--- src/rtl/fft_stage_sequencer_pkg.sv ---
// Shared types and defaults for the runtime-sized radix-2 DIT FFT sequencer.
package fft_stage_sequencer_pkg;

  // Largest supported transform, log2 points.
  localparam int unsigned MAX_LOG2N_DEF = 10;

  typedef enum logic [2:0] {
    StIdle,
    StIssue,
    StDrain,
    StDone,
    StErr
  } state_e;

  // Bank address and twiddle ROM index for the default maximum size.
  typedef logic [MAX_LOG2N_DEF-1:0] addr_t;
  typedef logic [MAX_LOG2N_DEF-2:0] tw_t;

endpackage

--- src/rtl/fft_stage_sequencer_pipe_delay.sv ---
// Shift register matching the butterfly datapath latency: carries the write
// strobe, both leg addresses and the destination bank from read issue to write-back.
module fft_stage_sequencer_pipe_delay #(
  parameter int unsigned DEPTH = 4,
  parameter int unsigned AW    = 10
) (
  input  logic          i_clk,
  input  logic          i_rst_n,
  input  logic          i_flush,
  input  logic          i_valid,
  input  logic [AW-1:0] i_addr_a,
  input  logic [AW-1:0] i_addr_b,
  input  logic          i_bank,
  output logic          o_valid,
  output logic [AW-1:0] o_addr_a,
  output logic [AW-1:0] o_addr_b,
  output logic          o_bank
);

  localparam int unsigned W = 2 * AW + 2;

  logic [W-1:0] r_pipe [DEPTH];

  // Advance the delay line; flush drops every in-flight write.
  always_ff @(posedge i_clk or negedge i_rst_n) begin
    if (!i_rst_n) begin
      for (int i = 0; i < int'(DEPTH); i++) begin
        r_pipe[i] <= '0;
      end
    end else if (i_flush) begin
      for (int i = 0; i < int'(DEPTH); i++) begin
        r_pipe[i] <= '0;
      end
    end else begin
      r_pipe[0] <= {i_valid, i_addr_a, i_addr_b, i_bank};
      for (int i = 1; i < int'(DEPTH); i++) begin
        r_pipe[i] <= r_pipe[i-1];
      end
    end
  end

  assign {o_valid, o_addr_a, o_addr_b, o_bank} = r_pipe[DEPTH-1];

endmodule

--- src/rtl/fft_stage_sequencer.sv ---
// Control and address generator for a runtime-sized in-place radix-2 DIT FFT
// running over two ping-pong data banks. Data is expected bit-reversed in bank 0.
module fft_stage_sequencer
  import fft_stage_sequencer_pkg::*;
#(
  parameter int unsigned MAX_LOG2N = MAX_LOG2N_DEF,
  parameter int unsigned PIPE_LAT  = 4
) (
  input  logic                   i_clk,
  input  logic                   i_rst_n,
  input  logic                   i_start,
  input  logic [3:0]             i_log2n,
  input  logic                   i_inverse,
  input  logic                   i_abort,
  output logic                   o_busy,
  output logic                   o_done,
  output logic                   o_err,
  output logic                   o_rd_en,
  output logic [MAX_LOG2N-1:0]   o_rd_addr_a,
  output logic [MAX_LOG2N-1:0]   o_rd_addr_b,
  output logic                   o_rd_bank,
  output logic [MAX_LOG2N-2:0]   o_tw_addr,
  output logic                   o_tw_conj,
  output logic                   o_scale_half,
  output logic                   o_wr_en,
  output logic [MAX_LOG2N-1:0]   o_wr_addr_a,
  output logic [MAX_LOG2N-1:0]   o_wr_addr_b,
  output logic                   o_wr_bank,
  output logic                   o_result_bank
);

  localparam int unsigned JW = MAX_LOG2N - 1;
  localparam int unsigned DW = $clog2(PIPE_LAT + 1);

  state_e               r_state;
  logic [3:0]           r_log2n;
  logic                 r_inverse;
  logic [3:0]           r_s;
  logic [JW-1:0]        r_j;
  logic [DW-1:0]        r_drain;
  logic                 r_busy;
  logic                 r_done;
  logic                 r_err;
  logic                 r_result_bank;
  logic                 r_rd_en;
  logic [MAX_LOG2N-1:0] r_rd_addr_a;
  logic [MAX_LOG2N-1:0] r_rd_addr_b;
  logic                 r_rd_bank;
  logic [MAX_LOG2N-2:0] r_tw_addr;

  logic                 w_start_ok;
  logic [JW-1:0]        w_j_last;
  logic                 w_last_j;
  logic                 w_last_s;
  logic                 w_drain_end;
  logic [JW-1:0]        w_calc_j;
  logic [3:0]           w_calc_s;
  logic [MAX_LOG2N-1:0] w_jx;
  logic [MAX_LOG2N-1:0] w_half;
  logic [MAX_LOG2N-1:0] w_pos;
  logic [MAX_LOG2N-1:0] w_grp;
  logic [MAX_LOG2N-1:0] w_a;
  logic [MAX_LOG2N-1:0] w_b;
  logic [MAX_LOG2N-2:0] w_tw;

  // Range check of the requested size and end-of-loop conditions.
  always_comb begin
    w_start_ok  = (i_log2n != 4'd0) && ({28'd0, i_log2n} <= MAX_LOG2N);
    w_j_last    = JW'((32'd1 << (r_log2n - 4'd1)) - 32'd1);
    w_last_j    = (r_j == w_j_last);
    w_last_s    = (r_s == (r_log2n - 4'd1));
    w_drain_end = (r_drain == DW'(PIPE_LAT - 1));
  end

  // Butterfly index to be presented next cycle: j+1 within a stage, (0, s+1)
  // after a drain, (0, 0) on a fresh start.
  always_comb begin
    w_calc_j = '0;
    w_calc_s = '0;
    if (r_state == StIssue) begin
      w_calc_j = r_j + JW'(1);
      w_calc_s = r_s;
    end else if (r_state == StDrain) begin
      w_calc_s = r_s + 4'd1;
    end
  end

  // In-place DIT addressing; b never carries into higher bits since pos < half.
  always_comb begin
    w_jx   = MAX_LOG2N'(w_calc_j);
    w_half = MAX_LOG2N'(1) << w_calc_s;
    w_pos  = w_jx & (w_half - MAX_LOG2N'(1));
    w_grp  = w_jx >> w_calc_s;
    w_a    = (w_grp << (w_calc_s + 4'd1)) | w_pos;
    w_b    = w_a | w_half;
    // Twiddle index scaled to the full-size ROM.
    w_tw   = (MAX_LOG2N-1)'(w_pos) << (4'(MAX_LOG2N - 1) - w_calc_s);
  end

  // Sequencer FSM with registered outputs; abort overrides every state.
  always_ff @(posedge i_clk or negedge i_rst_n) begin
    if (!i_rst_n) begin
      r_state       <= StIdle;
      r_log2n       <= '0;
      r_inverse     <= 1'b0;
      r_s           <= '0;
      r_j           <= '0;
      r_drain       <= '0;
      r_busy        <= 1'b0;
      r_done        <= 1'b0;
      r_err         <= 1'b0;
      r_result_bank <= 1'b0;
      r_rd_en       <= 1'b0;
      r_rd_addr_a   <= '0;
      r_rd_addr_b   <= '0;
      r_rd_bank     <= 1'b0;
      r_tw_addr     <= '0;
    end else if (i_abort) begin
      r_state <= StIdle;
      r_busy  <= 1'b0;
      r_done  <= 1'b0;
      r_err   <= 1'b0;
      r_rd_en <= 1'b0;
    end else begin
      unique case (r_state)
        StIdle: begin
          if (i_start) begin
            r_log2n   <= i_log2n;
            r_inverse <= i_inverse;
            if (w_start_ok) begin
              r_state     <= StIssue;
              r_busy      <= 1'b1;
              r_j         <= '0;
              r_s         <= '0;
              r_rd_en     <= 1'b1;
              r_rd_addr_a <= w_a;
              r_rd_addr_b <= w_b;
              r_rd_bank   <= w_calc_s[0];
              r_tw_addr   <= w_tw;
            end else begin
              r_state <= StErr;
              r_done  <= 1'b1;
              r_err   <= 1'b1;
            end
          end
        end
        StIssue: begin
          if (w_last_j) begin
            r_state <= StDrain;
            r_rd_en <= 1'b0;
            r_drain <= '0;
          end else begin
            r_j         <= w_calc_j;
            r_rd_addr_a <= w_a;
            r_rd_addr_b <= w_b;
            r_tw_addr   <= w_tw;
          end
        end
        StDrain: begin
          if (!w_drain_end) begin
            r_drain <= r_drain + DW'(1);
          end else if (w_last_s) begin
            r_state       <= StDone;
            r_busy        <= 1'b0;
            r_done        <= 1'b1;
            r_result_bank <= r_log2n[0];
          end else begin
            // Last write of the stage lands this cycle; next stage may read it.
            r_state     <= StIssue;
            r_s         <= w_calc_s;
            r_j         <= '0;
            r_rd_en     <= 1'b1;
            r_rd_addr_a <= w_a;
            r_rd_addr_b <= w_b;
            r_rd_bank   <= w_calc_s[0];
            r_tw_addr   <= w_tw;
          end
        end
        StDone: begin
          r_state <= StIdle;
          r_done  <= 1'b0;
        end
        StErr: begin
          r_state <= StIdle;
          r_done  <= 1'b0;
          r_err   <= 1'b0;
        end
        default: r_state <= StIdle;
      endcase
    end
  end

  fft_stage_sequencer_pipe_delay #(
    .DEPTH (PIPE_LAT),
    .AW    (MAX_LOG2N)
  ) u_pipe_delay (
    .i_clk    (i_clk),
    .i_rst_n  (i_rst_n),
    .i_flush  (i_abort),
    .i_valid  (r_rd_en),
    .i_addr_a (r_rd_addr_a),
    .i_addr_b (r_rd_addr_b),
    .i_bank   (~r_rd_bank),
    .o_valid  (o_wr_en),
    .o_addr_a (o_wr_addr_a),
    .o_addr_b (o_wr_addr_b),
    .o_bank   (o_wr_bank)
  );

  assign o_busy        = r_busy;
  assign o_done        = r_done;
  assign o_err         = r_err;
  assign o_rd_en       = r_rd_en;
  assign o_rd_addr_a   = r_rd_addr_a;
  assign o_rd_addr_b   = r_rd_addr_b;
  assign o_rd_bank     = r_rd_bank;
  assign o_tw_addr     = r_tw_addr;
  assign o_tw_conj     = r_inverse;
  assign o_scale_half  = r_inverse;
  assign o_result_bank = r_result_bank;

endmodule

--- config.mk ---
export PLATFORM = ihp-sg13g2
export DESIGN_NAME = fft_stage_sequencer
export DESIGN_NICKNAME = d
export VERILOG_FILES = /design/src/rtl/fft_stage_sequencer_pkg.sv /design/src/rtl/fft_stage_sequencer_pipe_delay.sv /design/src/rtl/fft_stage_sequencer.sv
export SDC_FILE = /design/constraint.sdc
export NUM_CORES = 1
export LEC_CHECK = 0
export ABC_AREA = 1
export BUFFER_PORTS_ARGS = -buffer_cell sg13g2_buf_2
export CAP_MARGIN = 20
export CORE_MARGIN = 20
export CORE_UTILIZATION = 46
export CTS_BUF_LIST = sg13g2_buf_8 sg13g2_buf_16
export DETAILED_ROUTE_END_ITERATION = 12
export PLACE_DENSITY = 0.65
export SLEW_MARGIN = 5
export SYNTH_ARGS = -nofsm -noshare
export SYNTH_HDL_FRONTEND = slang
export SYNTH_SLANG_ARGS = --single-unit
--- constraint.sdc ---
create_clock -name i_clk -period 5.6 [get_ports i_clk]
set_clock_uncertainty 0.2 [all_clocks]
set_input_delay 0.28 -clock i_clk [delete_from_list [all_inputs] [get_ports i_clk]]
set_output_delay 0.28 -clock i_clk [all_outputs]
set_load 0.005 [all_outputs]
### Yosys cells after proc, flatten, opt, wreduce, memory -nomap -nowiden

Index checks and enable logic that the tools add are counted.

| word-level totals | value |
|---|---|
| logic and storage cells | 147 |
| register bits after elaboration | 147 |
| input port bits | 9 |
| output and inout bits | 59 |

| cells by class | value |
|---|---|
| muxes and demuxes | 67 |
| order comparisons | 1 |
| reductions and logical operators | 21 |
| $add $sub $neg | 8 |
| eq/ne operators | 21 |
| shifts and indexed selects | 5 |
| bitwise operators | 5 |

Operators by type and width:

| cell | number |
|---|---|
| 10-bit 2-to-1 mux | 10 |
| 9-bit 2-to-1 mux | 11 |
| 88-bit 2-to-1 mux | 1 |
| 10-bit case mux with 3 select lines | 2 |
| 9-bit case mux with 3 select lines | 2 |
| 4-bit 2-to-1 mux | 6 |
| 3-bit 2-to-1 mux | 7 |
| 3-bit != test, second input constant | 7 |
| 10-bit bitwise OR | 2 |
| 1-bit 2-to-1 mux | 19 |
| 2-bit != test, second input constant | 7 |
| 6-bit AND reduction | 2 |
| 4-bit nonzero test | 3 |
| 9-bit by 10-bit AND with 10-bit output | 1 |
| 5-bit AND reduction | 2 |
| 1-bit by 4-bit left shift with 10-bit output, first input constant | 1 |
| 10-bit by 4-bit left shift with 10-bit output | 1 |
| 9-bit by 4-bit >> shifter with 10-bit output | 1 |
| 10-bit by 1-bit subtractor with 10-bit output, second input constant | 1 |
| 9-bit by 1-bit adder with 9-bit output, second input constant | 1 |
| 3-bit by 2-bit equality test with 1-bit output, second input constant | 3 |
| 9-bit equality test | 1 |
| 3-bit case mux with 3 select lines | 1 |
| 3-bit AND reduction | 3 |
| 24 further kinds | 33 |

### Depth between registers and ports, before layout

Gate-level depths: netlist of the first run.

| logic depth | value |
|---|---|
| depth after elaboration | 11 |
| depth in mapped cells | 20 |
| gate-level depth less buffers | 18 |

### Cells and area by module

From an unflattened synthesis of the first run, not the netlist that was laid out.

| second synthesis, totals | value |
|---|---|
| cell total of the unflattened synthesis | 872 |
| area, all modules | 13328.2 um2 |

By module, submodules not included:

| module | cells an instance | area each (um2) | sequential area each (um2) | times used |
|---|---|---|---|---|
| fft_stage_sequencer | 578 | 7435.1 | 2890.3 | 1 |
| fft_stage_sequencer_pipe_delay | 294 | 5893.2 | 4311.0 | 1 |

### Least setup slack after synthesis of the first run

Ideal clock, no wire load.

| path | value |
|---|---|
| kind | reg2reg |
| start point | register r_log2n[0] |
| end point | register r_tw_addr[1] (netlist: o_tw_addr[1]) |
| clock period less this slack | 1801 ps |
| arrival time | 1485 ps |
| setup time | 117 ps |
| cell stages (with the launch flop) | 16 |
| data required time | 5283 ps |
| slack | 3799 ps |
| buffers on the path | 4 |
| cells stage by stage | dfrbpq_1 > buf_4 > nor2_2 > nand2_2 > xnor2_1 > nand2_1 > xnor2_1 > nor4_1 > nand4_1 > nand2_1 > nand2_2 > buf_8 > inv_8 > buf_8 > buf_4 > a21o_1 |

| between the ends | value |
|---|---|
| cells in the longest elaborated chain, start to end | 6 |
| elaborated cells between the ends (all ways) | 8 |
| those cells by class | add/sub: 2; eq/ne: 4; shift: 1; reduce/logical: 1 |

Ends and longest elaborated chain:

| what | line | source |
|---|---|---|
| start: declaration | fft_stage_sequencer.sv:36 | `logic [3:0] r_log2n;` |
| start signal: assignment | fft_stage_sequencer.sv:128 | `r_log2n <= i_log2n;` |
| 4-bit by 1-bit subtractor with 4-bit output (*) | fft_stage_sequencer.sv:69, fft_stage_sequencer.sv:71 |  |
| 1-bit by 4-bit left shift with 9-bit output | fft_stage_sequencer.sv:69 | `w_j_last = JW'((32'd1 << (r_log2n - 4'd1)) - 32'd1);` |
| 9-bit by 1-bit subtractor with 9-bit output | fft_stage_sequencer.sv:69 |  |
| 9-bit equality test | fft_stage_sequencer.sv:70 | `w_last_j = (r_j == w_j_last);` |
| 2-bit != test (no line) | -- |  |
| 7-bit AND reduction (no line) (*) | -- |  |
| end signal: assignment | fft_stage_sequencer.sv:139 | `r_tw_addr <= w_tw;` |
| end signal: assignment | fft_stage_sequencer.sv:156 | `r_tw_addr <= w_tw;` |
| end signal: assignment | fft_stage_sequencer.sv:176 | `r_tw_addr <= w_tw;` |
| end: declaration | fft_stage_sequencer.sv:49 | `logic [MAX_LOG2N-2:0] r_tw_addr;` |

Mark *: on every way between the ends. The rest lies on a longest branch, timed or not.
A chain may end at the register's enable or synchronous reset.

### Worst setup path after layout of the first run

| path | value |
|---|---|
| start point | input i_abort |
| end point | register r_rd_addr_b[4] (netlist: o_rd_addr_b[4]) |

| between the ends | value |
|---|---|
| cells in the longest elaborated chain, start to end | 2 |

Ends and longest elaborated chain:

| what | line | source |
|---|---|---|
| start: declaration | fft_stage_sequencer.sv:14 | `input logic i_abort,` |
| 1-bit NOT (no line) | -- |  |
| 7-bit AND reduction (no line) | -- |  |
| end signal: assignment | fft_stage_sequencer.sv:137 | `r_rd_addr_b <= w_b;` |
| end signal: assignment | fft_stage_sequencer.sv:155 | `r_rd_addr_b <= w_b;` |
| end signal: assignment | fft_stage_sequencer.sv:174 | `r_rd_addr_b <= w_b;` |
| end: declaration | fft_stage_sequencer.sv:47 | `logic [MAX_LOG2N-1:0] r_rd_addr_b;` |

No other way between the ends.

==> impl_metrics.sql, run 1 <==
INSERT INTO impl_metrics (metric_group, metric, value, unit) VALUES
('outcome', 'outcome', 'complete, but fails checks', ''),
('outcome', 'violated_checks', 'fanout limit', ''),
('floorplan', 'initial_core_util', '0.473', ''),
('placement', 'port_buffers', '67', ''),
('finish', 'post_layout_nonfiller_instances', '930', ''),
('worst_setup_path', 'path_cells', 'dlygate4sd3_1 > buf_2 > buf_1 > inv_1 > nand2_1 > nor2_2 > inv_1 > nor2_1 > nor2_2 > inv_1 > nor3_1 > nor2_1 > nor2b_2 > nand3_1 > nand2_2 > inv_8 > buf_1 > a221oi_1 > nand2_1 > nor2_1 > nor2_1', ''),
('timing', 'final_critical_path_setup_slack', '3.03', 'ns'),
('route', 'routedWlPerCell', '23.6', 'um'),
('timing', 'worst_hold_slack', '0.0212', 'ns'),
('timing', 'fanout_violations', '1', ''),
('clocking', 'cts.clk_slew.worst_paths', '0.03', 'ns'),
('placement', 'post-place-cells', '861', ''),
('route', 'detail_route.drc_violations', '0', ''),
('worst_setup_path', 'cp-endpoint', 'o_rd_addr_b[4]', ''),
('yosys', 'yosys_warnings', '1', ''),
('worst_setup_path', 'worstSetupPathDepth', '21', ''),
('hold_path', 'launch_instance_of_the_worst_min_delay_path', 'i_start', ''),
('grt', 'pin_count_of_the_biggest_net_entering_global_routing', '17', ''),
('route', 'metal2_length', '12100', 'um'),
('power', 'power.density', '270', 'nW/um^2'),
('placement', 'dp_hpwl', '16600', 'um'),
('worst_setup_path', 'timing.critical_path.from_type', 'primary input', ''),
('finish', 'nNetsFinal', '928', ''),
('timing', 'sum_of_negative_setup_slack', '0', 'ns'),
('floorplan', 'placementRows', '43', ''),
('grt', 'globalRoute.totalOverflow', '0', ''),
('clocking', 'numCtsBuffers', '49', ''),
('placement', 'detailedPlace.worstSlack', '3.04', 'ns'),
('grt', 'grt_pass1_wl', '34900', 'um'),
('clocking', 'clock-sinks', '147', ''),
('yosys', 'post_synth_instance_area', '12800', 'um^2'),
('floorplan', 'fp.coreArea', '27000', 'um^2'),
('yosys', 'ys_top_cells_by_area', 'dfrbpq_1 56%, nand2_1 6.2%, nor2_1 5.7%', ''),
('finish', 'area_delta_synth_final', '17.0', '%'),
('route', 'routed_via_density', '5.78', ''),
('timing', 'timing.final.crit_period', '2.57', 'ns'),
('yosys', 'cell_type_contributing_the_most_total_cell_area_after_synthesis', 'dfrbpq_1', ''),
('floorplan', 'num_tap_cells', '0', ''),
('clocking', 'tritoncts', 'built', ''),
('timing', 'max_clock_freq', '0.390', 'GHz'),
('worst_setup_path', 'slowest_delay', '0.34', 'ns'),
('route', 'routed-via-count', '5374', ''),
('worst_setup_path', 'cp_num_buf_inv', '8', ''),
('route', 'route.final.wire_length', '21900', 'um'),
('clocking', 'ctsHtreeMaxLevel', '5', ''),
('route', 'detailroute.wirelength.metal3', '9490', 'um'),
('yosys', 'synth_fp_nets', '795', ''),
('worst_setup_path', 'r2r.worst_path.cells', '11', ''),
('grt', 'grt_usage', '0.0699', ''),
('yosys', 'yosys.area.top_type_share', '0.564', ''),
('grt', 'first_global_vias', '5581', ''),
('worst_setup_path', 'path_delay_family', 'simple AND/OR/NAND/NOR gates', ''),
('route', 'route.metal4.wl', '398', 'um'),
('worst_setup_path', 'arrival', '2.61', 'ns'),
('finish', 'num_antenna_cells', '0', ''),
('yosys', 'synth_sequential_area_ratio', '0.564', ''),
('yosys', 'postSynthRegisterBits', '147', ''),
('clocking', 'clock_tree.buffer_depth', '3', ''),
('timing', 'final_min_period_over_clock_period', '0.458', ''),
('route', 'postRouteAntennaNets', '0', ''),
('timing', 'timing.max_slew.rel_slack', '0.763', ''),
('run', 'timing.max_cap.violations', '0', ''),
('route', 'drtIter0Drc', '205', ''),
('finish', 'drive_above_1_share', '0.174', ''),
('clocking', 'worst_skew_pair.late_latency', '0.37', 'ns'),
('grt', 'antenna_found_initial', '0', ''),
('worst_setup_path', 'timing_worst_setup_path_type', 'primary input to register', ''),
('worst_setup_path', 'worst_path_most_repeated_cell', 'nor2_1', ''),
('timing', 'final_hold_viol_count', '0', ''),
('timing', 'setup_violations', '0', ''),
('worst_setup_path', 'regToRegEndpoint', 'o_rd_addr_b[4]', '');
-- state kept, by name, summed over array words and instances (netlist names) --
signal / cells
o_rd_en: 1
o_done: 1
u_pipe_delay.o_bank: 1
r_s: 4
r_log2n: 4
o_scale_half: 1
o_rd_addr_a: 10
o_result_bank: 1
r_j: 9
u_pipe_delay.o_valid: 1
r_state: 3
o_tw_addr: 9
o_busy: 1
u_pipe_delay.o_addr_b: 10
o_rd_bank: 1
o_err: 1
u_pipe_delay.o_addr_a: 10
r_drain: 3
u_pipe_delay.r_pipe: 66
o_rd_addr_b: 10
-- worst register-to-register path, stage delays in order, from the launching register on --
cell and delay [ns]:
dfrbpq_1 0.23, inv_2 0.06, nand3_1 0.23, o21ai_1 0.56, nor2_2 0.21, buf_1 0.20, a21oi_2 0.12, nand2_1 0.11
a221oi_1 0.23, nand2_1 0.10, nor2_1 0.09, nor2_1 0.05
-- per-stage QoR --
stage               power, W  cell area (um^2)
floorplan            0.00257             12800
global placement     0.00280             13300
detailed placement   0.00282             13300
CTS                  0.00405             14900
global route         0.00424             14900
finish               0.00403             14900
-- worst min path at each step --
stage / to / slack (ns) / cells past startpoint
4_1_cts: o_scale_half / 0.009 / 3
3_3_place_gp: u_pipe_delay.r_pipe[45] / 0.05 / 1
2_1_floorplan: u_pipe_delay.o_addr_a[0] / 0.05 / 1
6_report: o_scale_half / 0.02 / 3
5_1_grt: o_scale_half / 0.02 / 3
3_5_place_dp: u_pipe_delay.r_pipe[37] / 0.05 / 1
-- layer usage --
| layer | vias to the layer above | part of all wire | track usage |
|---|---|---|---|
| Metal4 | 0 | 0.018 | 0 |
| Metal2 | 2411 | 0.55 | 0.176 |
| Metal3 | 89 | 0.43 | 0.111 |
| Metal1 | 2874 | - | - |
| Metal5 | - | 0 | 0 |
-- Yosys cell counts (3+ instances only) --
| cell type | instances |
|---|---|
| dfrbpq_1 | 147 |
| nand2_1 | 110 |
| nor2_1 | 100 |
| nor2b_1 | 77 |
| inv_1 | 68 |
| o21ai_1 | 43 |
| nand3_1 | 42 |
| buf_1 | 32 |
| a21oi_1 | 23 |
| nor3_1 | 17 |
| a22oi_1 | 13 |
| nor2_2 | 13 |
| xnor2_1 | 12 |
| buf_4 | 11 |
| nand2_2 | 10 |
| nand2b_1 | 8 |
| a21o_1 | 7 |
| nand4_1 | 7 |
| nor3_2 | 7 |
| buf_8 | 6 |
| inv_2 | 6 |
| a21oi_2 | 5 |
| and3_1 | 3 |
| buf_2 | 3 |
-- power breakdown --
group	total [W]	internal [W]	switching (W)
Clock	0.00122	0.000853	0.000364
Sequential	0.00187	0.00176	0.000100
Combinational	0.000949	0.000369	0.000580
-- cells by family (layout without fill, tap and decap cells) --
family / after synthesis / count (layout) / share of synthesized area
compound gates: 93 / 93 / 0.0728
xor+xnor: 13 / 13 / 0.0148
buf+inv: 130 / 274 / 0.0808
flops: 147 / 147 / 0.564
mux: 2 / 2 / 0.00284
simple gates: 401 / 401 / 0.265
-- repair_timing --
action / CTS / global route
hold buffers: 7 / 0
setup buffers: 0 / 0
resized for setup: 0 / 0
endpoints found under the hold margin: 11 / 0
-- layout make-up --
type                    instances  area (um^2)
repair buffers                134         1160
clock inverters                13         70.8
inverters                      78          472
flip-flops and latches        147         7200
multi-input cells             509         4540
fillers                      1479        12000
clock buffers                  49         1500
Note: power is estimated with default switching activity, not from simulation.
==> run 2: changes to the inputs <==
--- a/config.mk
+++ b/config.mk
@@ -5,7 +5,7 @@
 export SDC_FILE = /design/constraint.sdc
 export NUM_CORES = 1
 export LEC_CHECK = 0
-export ABC_AREA = 1
+export ABC_AREA = 0
 export BUFFER_PORTS_ARGS = -buffer_cell sg13g2_buf_2
 export CAP_MARGIN = 20
 export CORE_MARGIN = 20
==> constraint.sdc (replaced) <==
create_clock -name i_clk -period 2.4 [get_ports i_clk]
set_clock_uncertainty 0.2 [all_clocks]
set_input_delay 0.12 -clock i_clk [delete_from_list [all_inputs] [get_ports i_clk]]
set_output_delay 0.12 -clock i_clk [all_outputs]
set_load 0.005 [all_outputs]
==> run 2 against run 1 <==
The run still ends with fanout limit unresolved; count of clock-buffer cells in the layout did not move; final area rose by 8.1%; cell count is 6.8% higher; sequential share of layout area decreased by 3.6 points; largest cell class unchanged; highest routed layer is now Metal5.
==> impl_metrics.sql, run 2 <==
INSERT INTO impl_metrics (metric_group, metric, value, unit) VALUES
('worst_setup_path', 'timing_worst_setup_path_type', 'register to register', ''),
('route', 'route.final.wire_length', '27500', 'um'),
('timing', 'timing.max_slew.rel_slack', '0.842', ''),
('worst_setup_path', 'path_cells', 'buf_1 > xor2_1 > a221oi_1 > or3_1 > a22oi_1 > a21o_1 > buf_1 > a21oi_1 > dlygate4sd3_1', ''),
('finish', 'area_delta_synth_final', '15.9', '%'),
('route', 'routed_via_density', '6.41', ''),
('yosys', 'synth_cells', '831', ''),
('finish', 'most-common-layout-cells', '147 x dfrbpq_1, 104 x buf_1, 80 x nor2b_1', ''),
('worst_setup_path', 'timing.critical_path.from_type', 'register', ''),
('yosys', 'yosys_warnings', '1', ''),
('timing', 'final_min_period_over_clock_period', '0.917', ''),
('placement', 'routability_congestion_estimate', '0.503', ''),
('route', 'routed-via-count', '6364', ''),
('worst_setup_path', 'critical_path.max_fanout', '8', ''),
('timing', 'tightestPinTransition', '0.397', 'ns'),
('yosys', 'post_synth_instance_area', '13900', 'um^2'),
('outcome', 'outcome', 'complete, but fails checks', ''),
('floorplan', 'die_height', '214', 'um'),
('finish', 'final_design_area_no_fill', '16200', 'um^2'),
('worst_setup_path', 'cp_num_buf_inv', '3', ''),
('route', 'drtIter0Drc', '400', ''),
('timing', 'setup_violations', '0', ''),
('clocking', 'cts.clk_slew.worst_paths', '0.03', 'ns'),
('floorplan', 'top_level_ports', '68', ''),
('clocking', 'tritoncts', 'built', ''),
('yosys', 'yosys.area.top_type_share', '0.517', ''),
('clocking', 'numCtsBuffers', '49', ''),
('yosys', 'synth.lib_cells_used.distinct', '40', ''),
('hold_path', 'launch_instance_of_the_worst_min_delay_path', 'u_pipe_delay.r_pipe[64]', ''),
('run', 'timing.max_cap.violations', '0', ''),
('clocking', 'worst_skew_pair.late_latency', '0.37', 'ns'),
('worst_setup_path', 'arrival', '2.25', 'ns'),
('timing', 'max_clock_freq', '0.454', 'GHz'),
('route', 'routedWlPerCell', '27.7', 'um'),
('power', 'fin_total_pwr', '0.00895', 'W'),
('power', 'power.density', '554', 'nW/um^2'),
('finish', 'num_antenna_cells', '0', ''),
('timing', 'fanout_violations', '1', ''),
('worst_setup_path', 'crit_path_top_delay_cell', 'dlygate4sd3_1', ''),
('grt', 'antenna_found_initial', '0', ''),
('timing', 'timing.final.crit_period', '2.20', 'ns'),
('worst_setup_path', 'worst_path_most_repeated_cell', 'buf_1', ''),
('yosys', 'cell_type_contributing_the_most_total_cell_area_after_synthesis', 'dfrbpq_1', ''),
('floorplan', 'floorplan.die_area', '45800', 'um^2'),
('yosys', 'postSynthRegisterBits', '147', ''),
('worst_setup_path', 'crit_path_end_kind', 'register', ''),
('finish', 'drive_above_1_share', '0.141', ''),
('route', 'dr.pass1.iters', '5', ''),
('yosys', 'synth_comb_area_leader', 'simple AND/OR/NAND/NOR gates', ''),
('floorplan', 'die_x', '214', 'um'),
('finish', 'regMostFlops', 'u_pipe_delay.r_pipe', ''),
('clocking', 'clock_tree.buffer_depth', '3', ''),
('placement', 'placement.cell_area', '14300', 'um^2'),
('yosys', 'synth_fp_nets', '840', ''),
('grt', 'grt_pass1_wl', '42400', 'um'),
('outcome', 'violated_checks', 'fanout limit', ''),
('timing', 'final_hold_viol_count', '0', ''),
('yosys', 'complex_gate_fraction_of_the_synthesized_area', '0.129', ''),
('worst_setup_path', 'cp_startpoint', 'r_log2n[1]', ''),
('worst_setup_path', 'slowest_delay', '0.40', 'ns'),
('timing', 'rsz0062_at_grt', 'false', ''),
('grt', 'pin_count_of_the_biggest_net_entering_global_routing', '17', ''),
('floorplan', 'fp.coreArea', '29600', 'um^2'),
('timing', 'final_critical_path_setup_slack', '0.199', 'ns'),
('grt', 'first_global_vias', '6281', ''),
('yosys', 'most_frequent_cell_after_synthesis', 'dfrbpq_1', ''),
('grt', 'grt_usage', '0.0803', ''),
('route', 'postRouteAntennaNets', '0', ''),
('grt', 'globalRoute.totalOverflow', '0', ''),
('yosys', 'post_synth_and_or_nand_nor_area_fraction', '0.221', ''),
('route', 'detail_route.drc_violations', '0', ''),
('yosys', 'mux_share_of_post_synthesis_cell_area', '0.0340', ''),
('placement', 'dp_hpwl', '20400', 'um'),
('yosys', 'synth_area_per_cell', '16.8', 'um^2'),
('clocking', 'root_buffer', 'buf_8', ''),
('finish', 'nNetsFinal', '991', ''),
('clocking', 'clock-sinks', '147', ''),
('yosys', 'postSynth.topFlopCell', 'dfrbpq_1', ''),
('timing', 'report.final.slew_viol_count', '0', ''),
('power', 'vdd_ir_drop_max', '4770', 'uV'),
('worst_setup_path', 'critical_path_required', '2.45', 'ns'),
('finish', 'layout_commonest_cell', 'dfrbpq_1', ''),
('power', 'static_leakage_power', '940', 'nW'),
('placement', 'detailedPlace.worstSlack', '0.176', 'ns'),
('yosys', 'ys_top_cells_by_area', 'dfrbpq_1 52%, nor2b_1 5.2%, o21ai_1 4.4%', ''),
('yosys', 'synth.top_cells.by_count', '147 x dfrbpq_1, 80 x nor2b_1, 67 x o21ai_1', ''),
('yosys', 'synth_sequential_area_ratio', '0.517', ''),
('yosys', 'post_synth_xor_area_fraction', '0.0115', ''),
('timing', 'sum_of_negative_setup_slack', '0', 'ns'),
('hold_path', 'worstHoldPathType', 'register to register', ''),
('placement', 'port_buffers', '67', ''),
('finish', 'fillerInstances', '1616', ''),
('clocking', 'ctsHtreeMaxLevel', '5', ''),
('worst_setup_path', 'r2r-start', 'r_log2n[1]', ''),
('finish', 'largest_register_ffs', '66', ''),
('worst_setup_path', 'path_delay_family', 'buffers and inverters', ''),
('floorplan', 'initial_core_util', '0.472', ''),
('floorplan', 'placementRows', '45', ''),
('floorplan', 'num_tap_cells', '0', '');
run 2: cell types whose count changed in the layout (fill, tap and decap cells not counted), moves of 11 or more:
cell,delta
mux2_1,+23
buf_1,+44
a21oi_1,+11
inv_1,-28
a22oi_1,+15
nand2_1,-53
and2_1,+16
o21ai_1,+24
nor2_2,-11
nor2_1,-37
a221oi_1,+17
a21o_1,+14
run 2: final timing paths:
check | endpoint | slack, ns | depth (start not counted)
setup / recovery | r_state[0] | 0.20 | 9
hold / removal | u_pipe_delay.r_pipe[42] | 0.05 | 1
setup reg to reg | r_state[0] | 0.20 | 9
hold reg to reg | u_pipe_delay.r_pipe[42] | 0.05 | 1
max in group asynchronous | u_pipe_delay.r_pipe[67] | 1.09 | 5
min in group asynchronous | o_tw_addr[4] | 0.17 | 2
run 2: cells by family after synthesis:
family | Yosys count
flops | 147
simple gates | 344
mux | 26
compound gates | 171
buf+inv | 132
xor+xnor | 11
run 2: layout make-up:
type | count | area (um^2) | share of cell area
flip-flops and latches | 147 | 7200 | 0.446
multi-input cells | 552 | 5510 | 0.341
repair buffers | 192 | 1650 | 0.102
clock buffers | 49 | 1500 | 0.0931
inverters | 40 | 218 | 0.0135
clock inverters | 13 | 70.8 | 0.00438
run 2: timing repair:
item	CTS	global route
endpoints found under the hold margin	28	0
setup buffers	0	2
resized for setup	0	0
hold buffers	14	0
endpoints found under the setup margin	0	5
run 2: stage by stage:
step                std cells  utilization  hold slack [ns]
floorplan                 831            -           0.0170
global placement          915        0.485           0.0446
detailed placement        915        0.485           0.0483
CTS                       991        0.546           0.0320
global route              993        0.547           0.0533
finish                    993        0.547           0.0534
run 2: where the power goes:
part / internal (W) / total (W) / switching [W]
sequential: 0.00399 / 0.00418 / 0.000193
clock: 0.00199 / 0.00286 / 0.000864
combinational: 0.000856 / 0.00191 / 0.00106
run 2: metal layers:
layer,wire (um),part of all wire,track usage,vias up
Metal1,-,-,-,3240
Metal2,14000,0.51,0.203,2898
Metal3,11800,0.43,0.121,222
Metal4,1670,0.061,0.00663,4
Metal5,11,0.00040,0,-
run 2: worst reg2reg max path, stage by stage, from the launching register on:
cell and delay (ns):
dfrbpq_1 0.26, buf_1 0.15, xor2_1 0.15, a221oi_1 0.09, or3_1 0.16, a22oi_1 0.11, a21o_1 0.22, buf_1 0.21
a21oi_1 0.11, dlygate4sd3_1 0.40
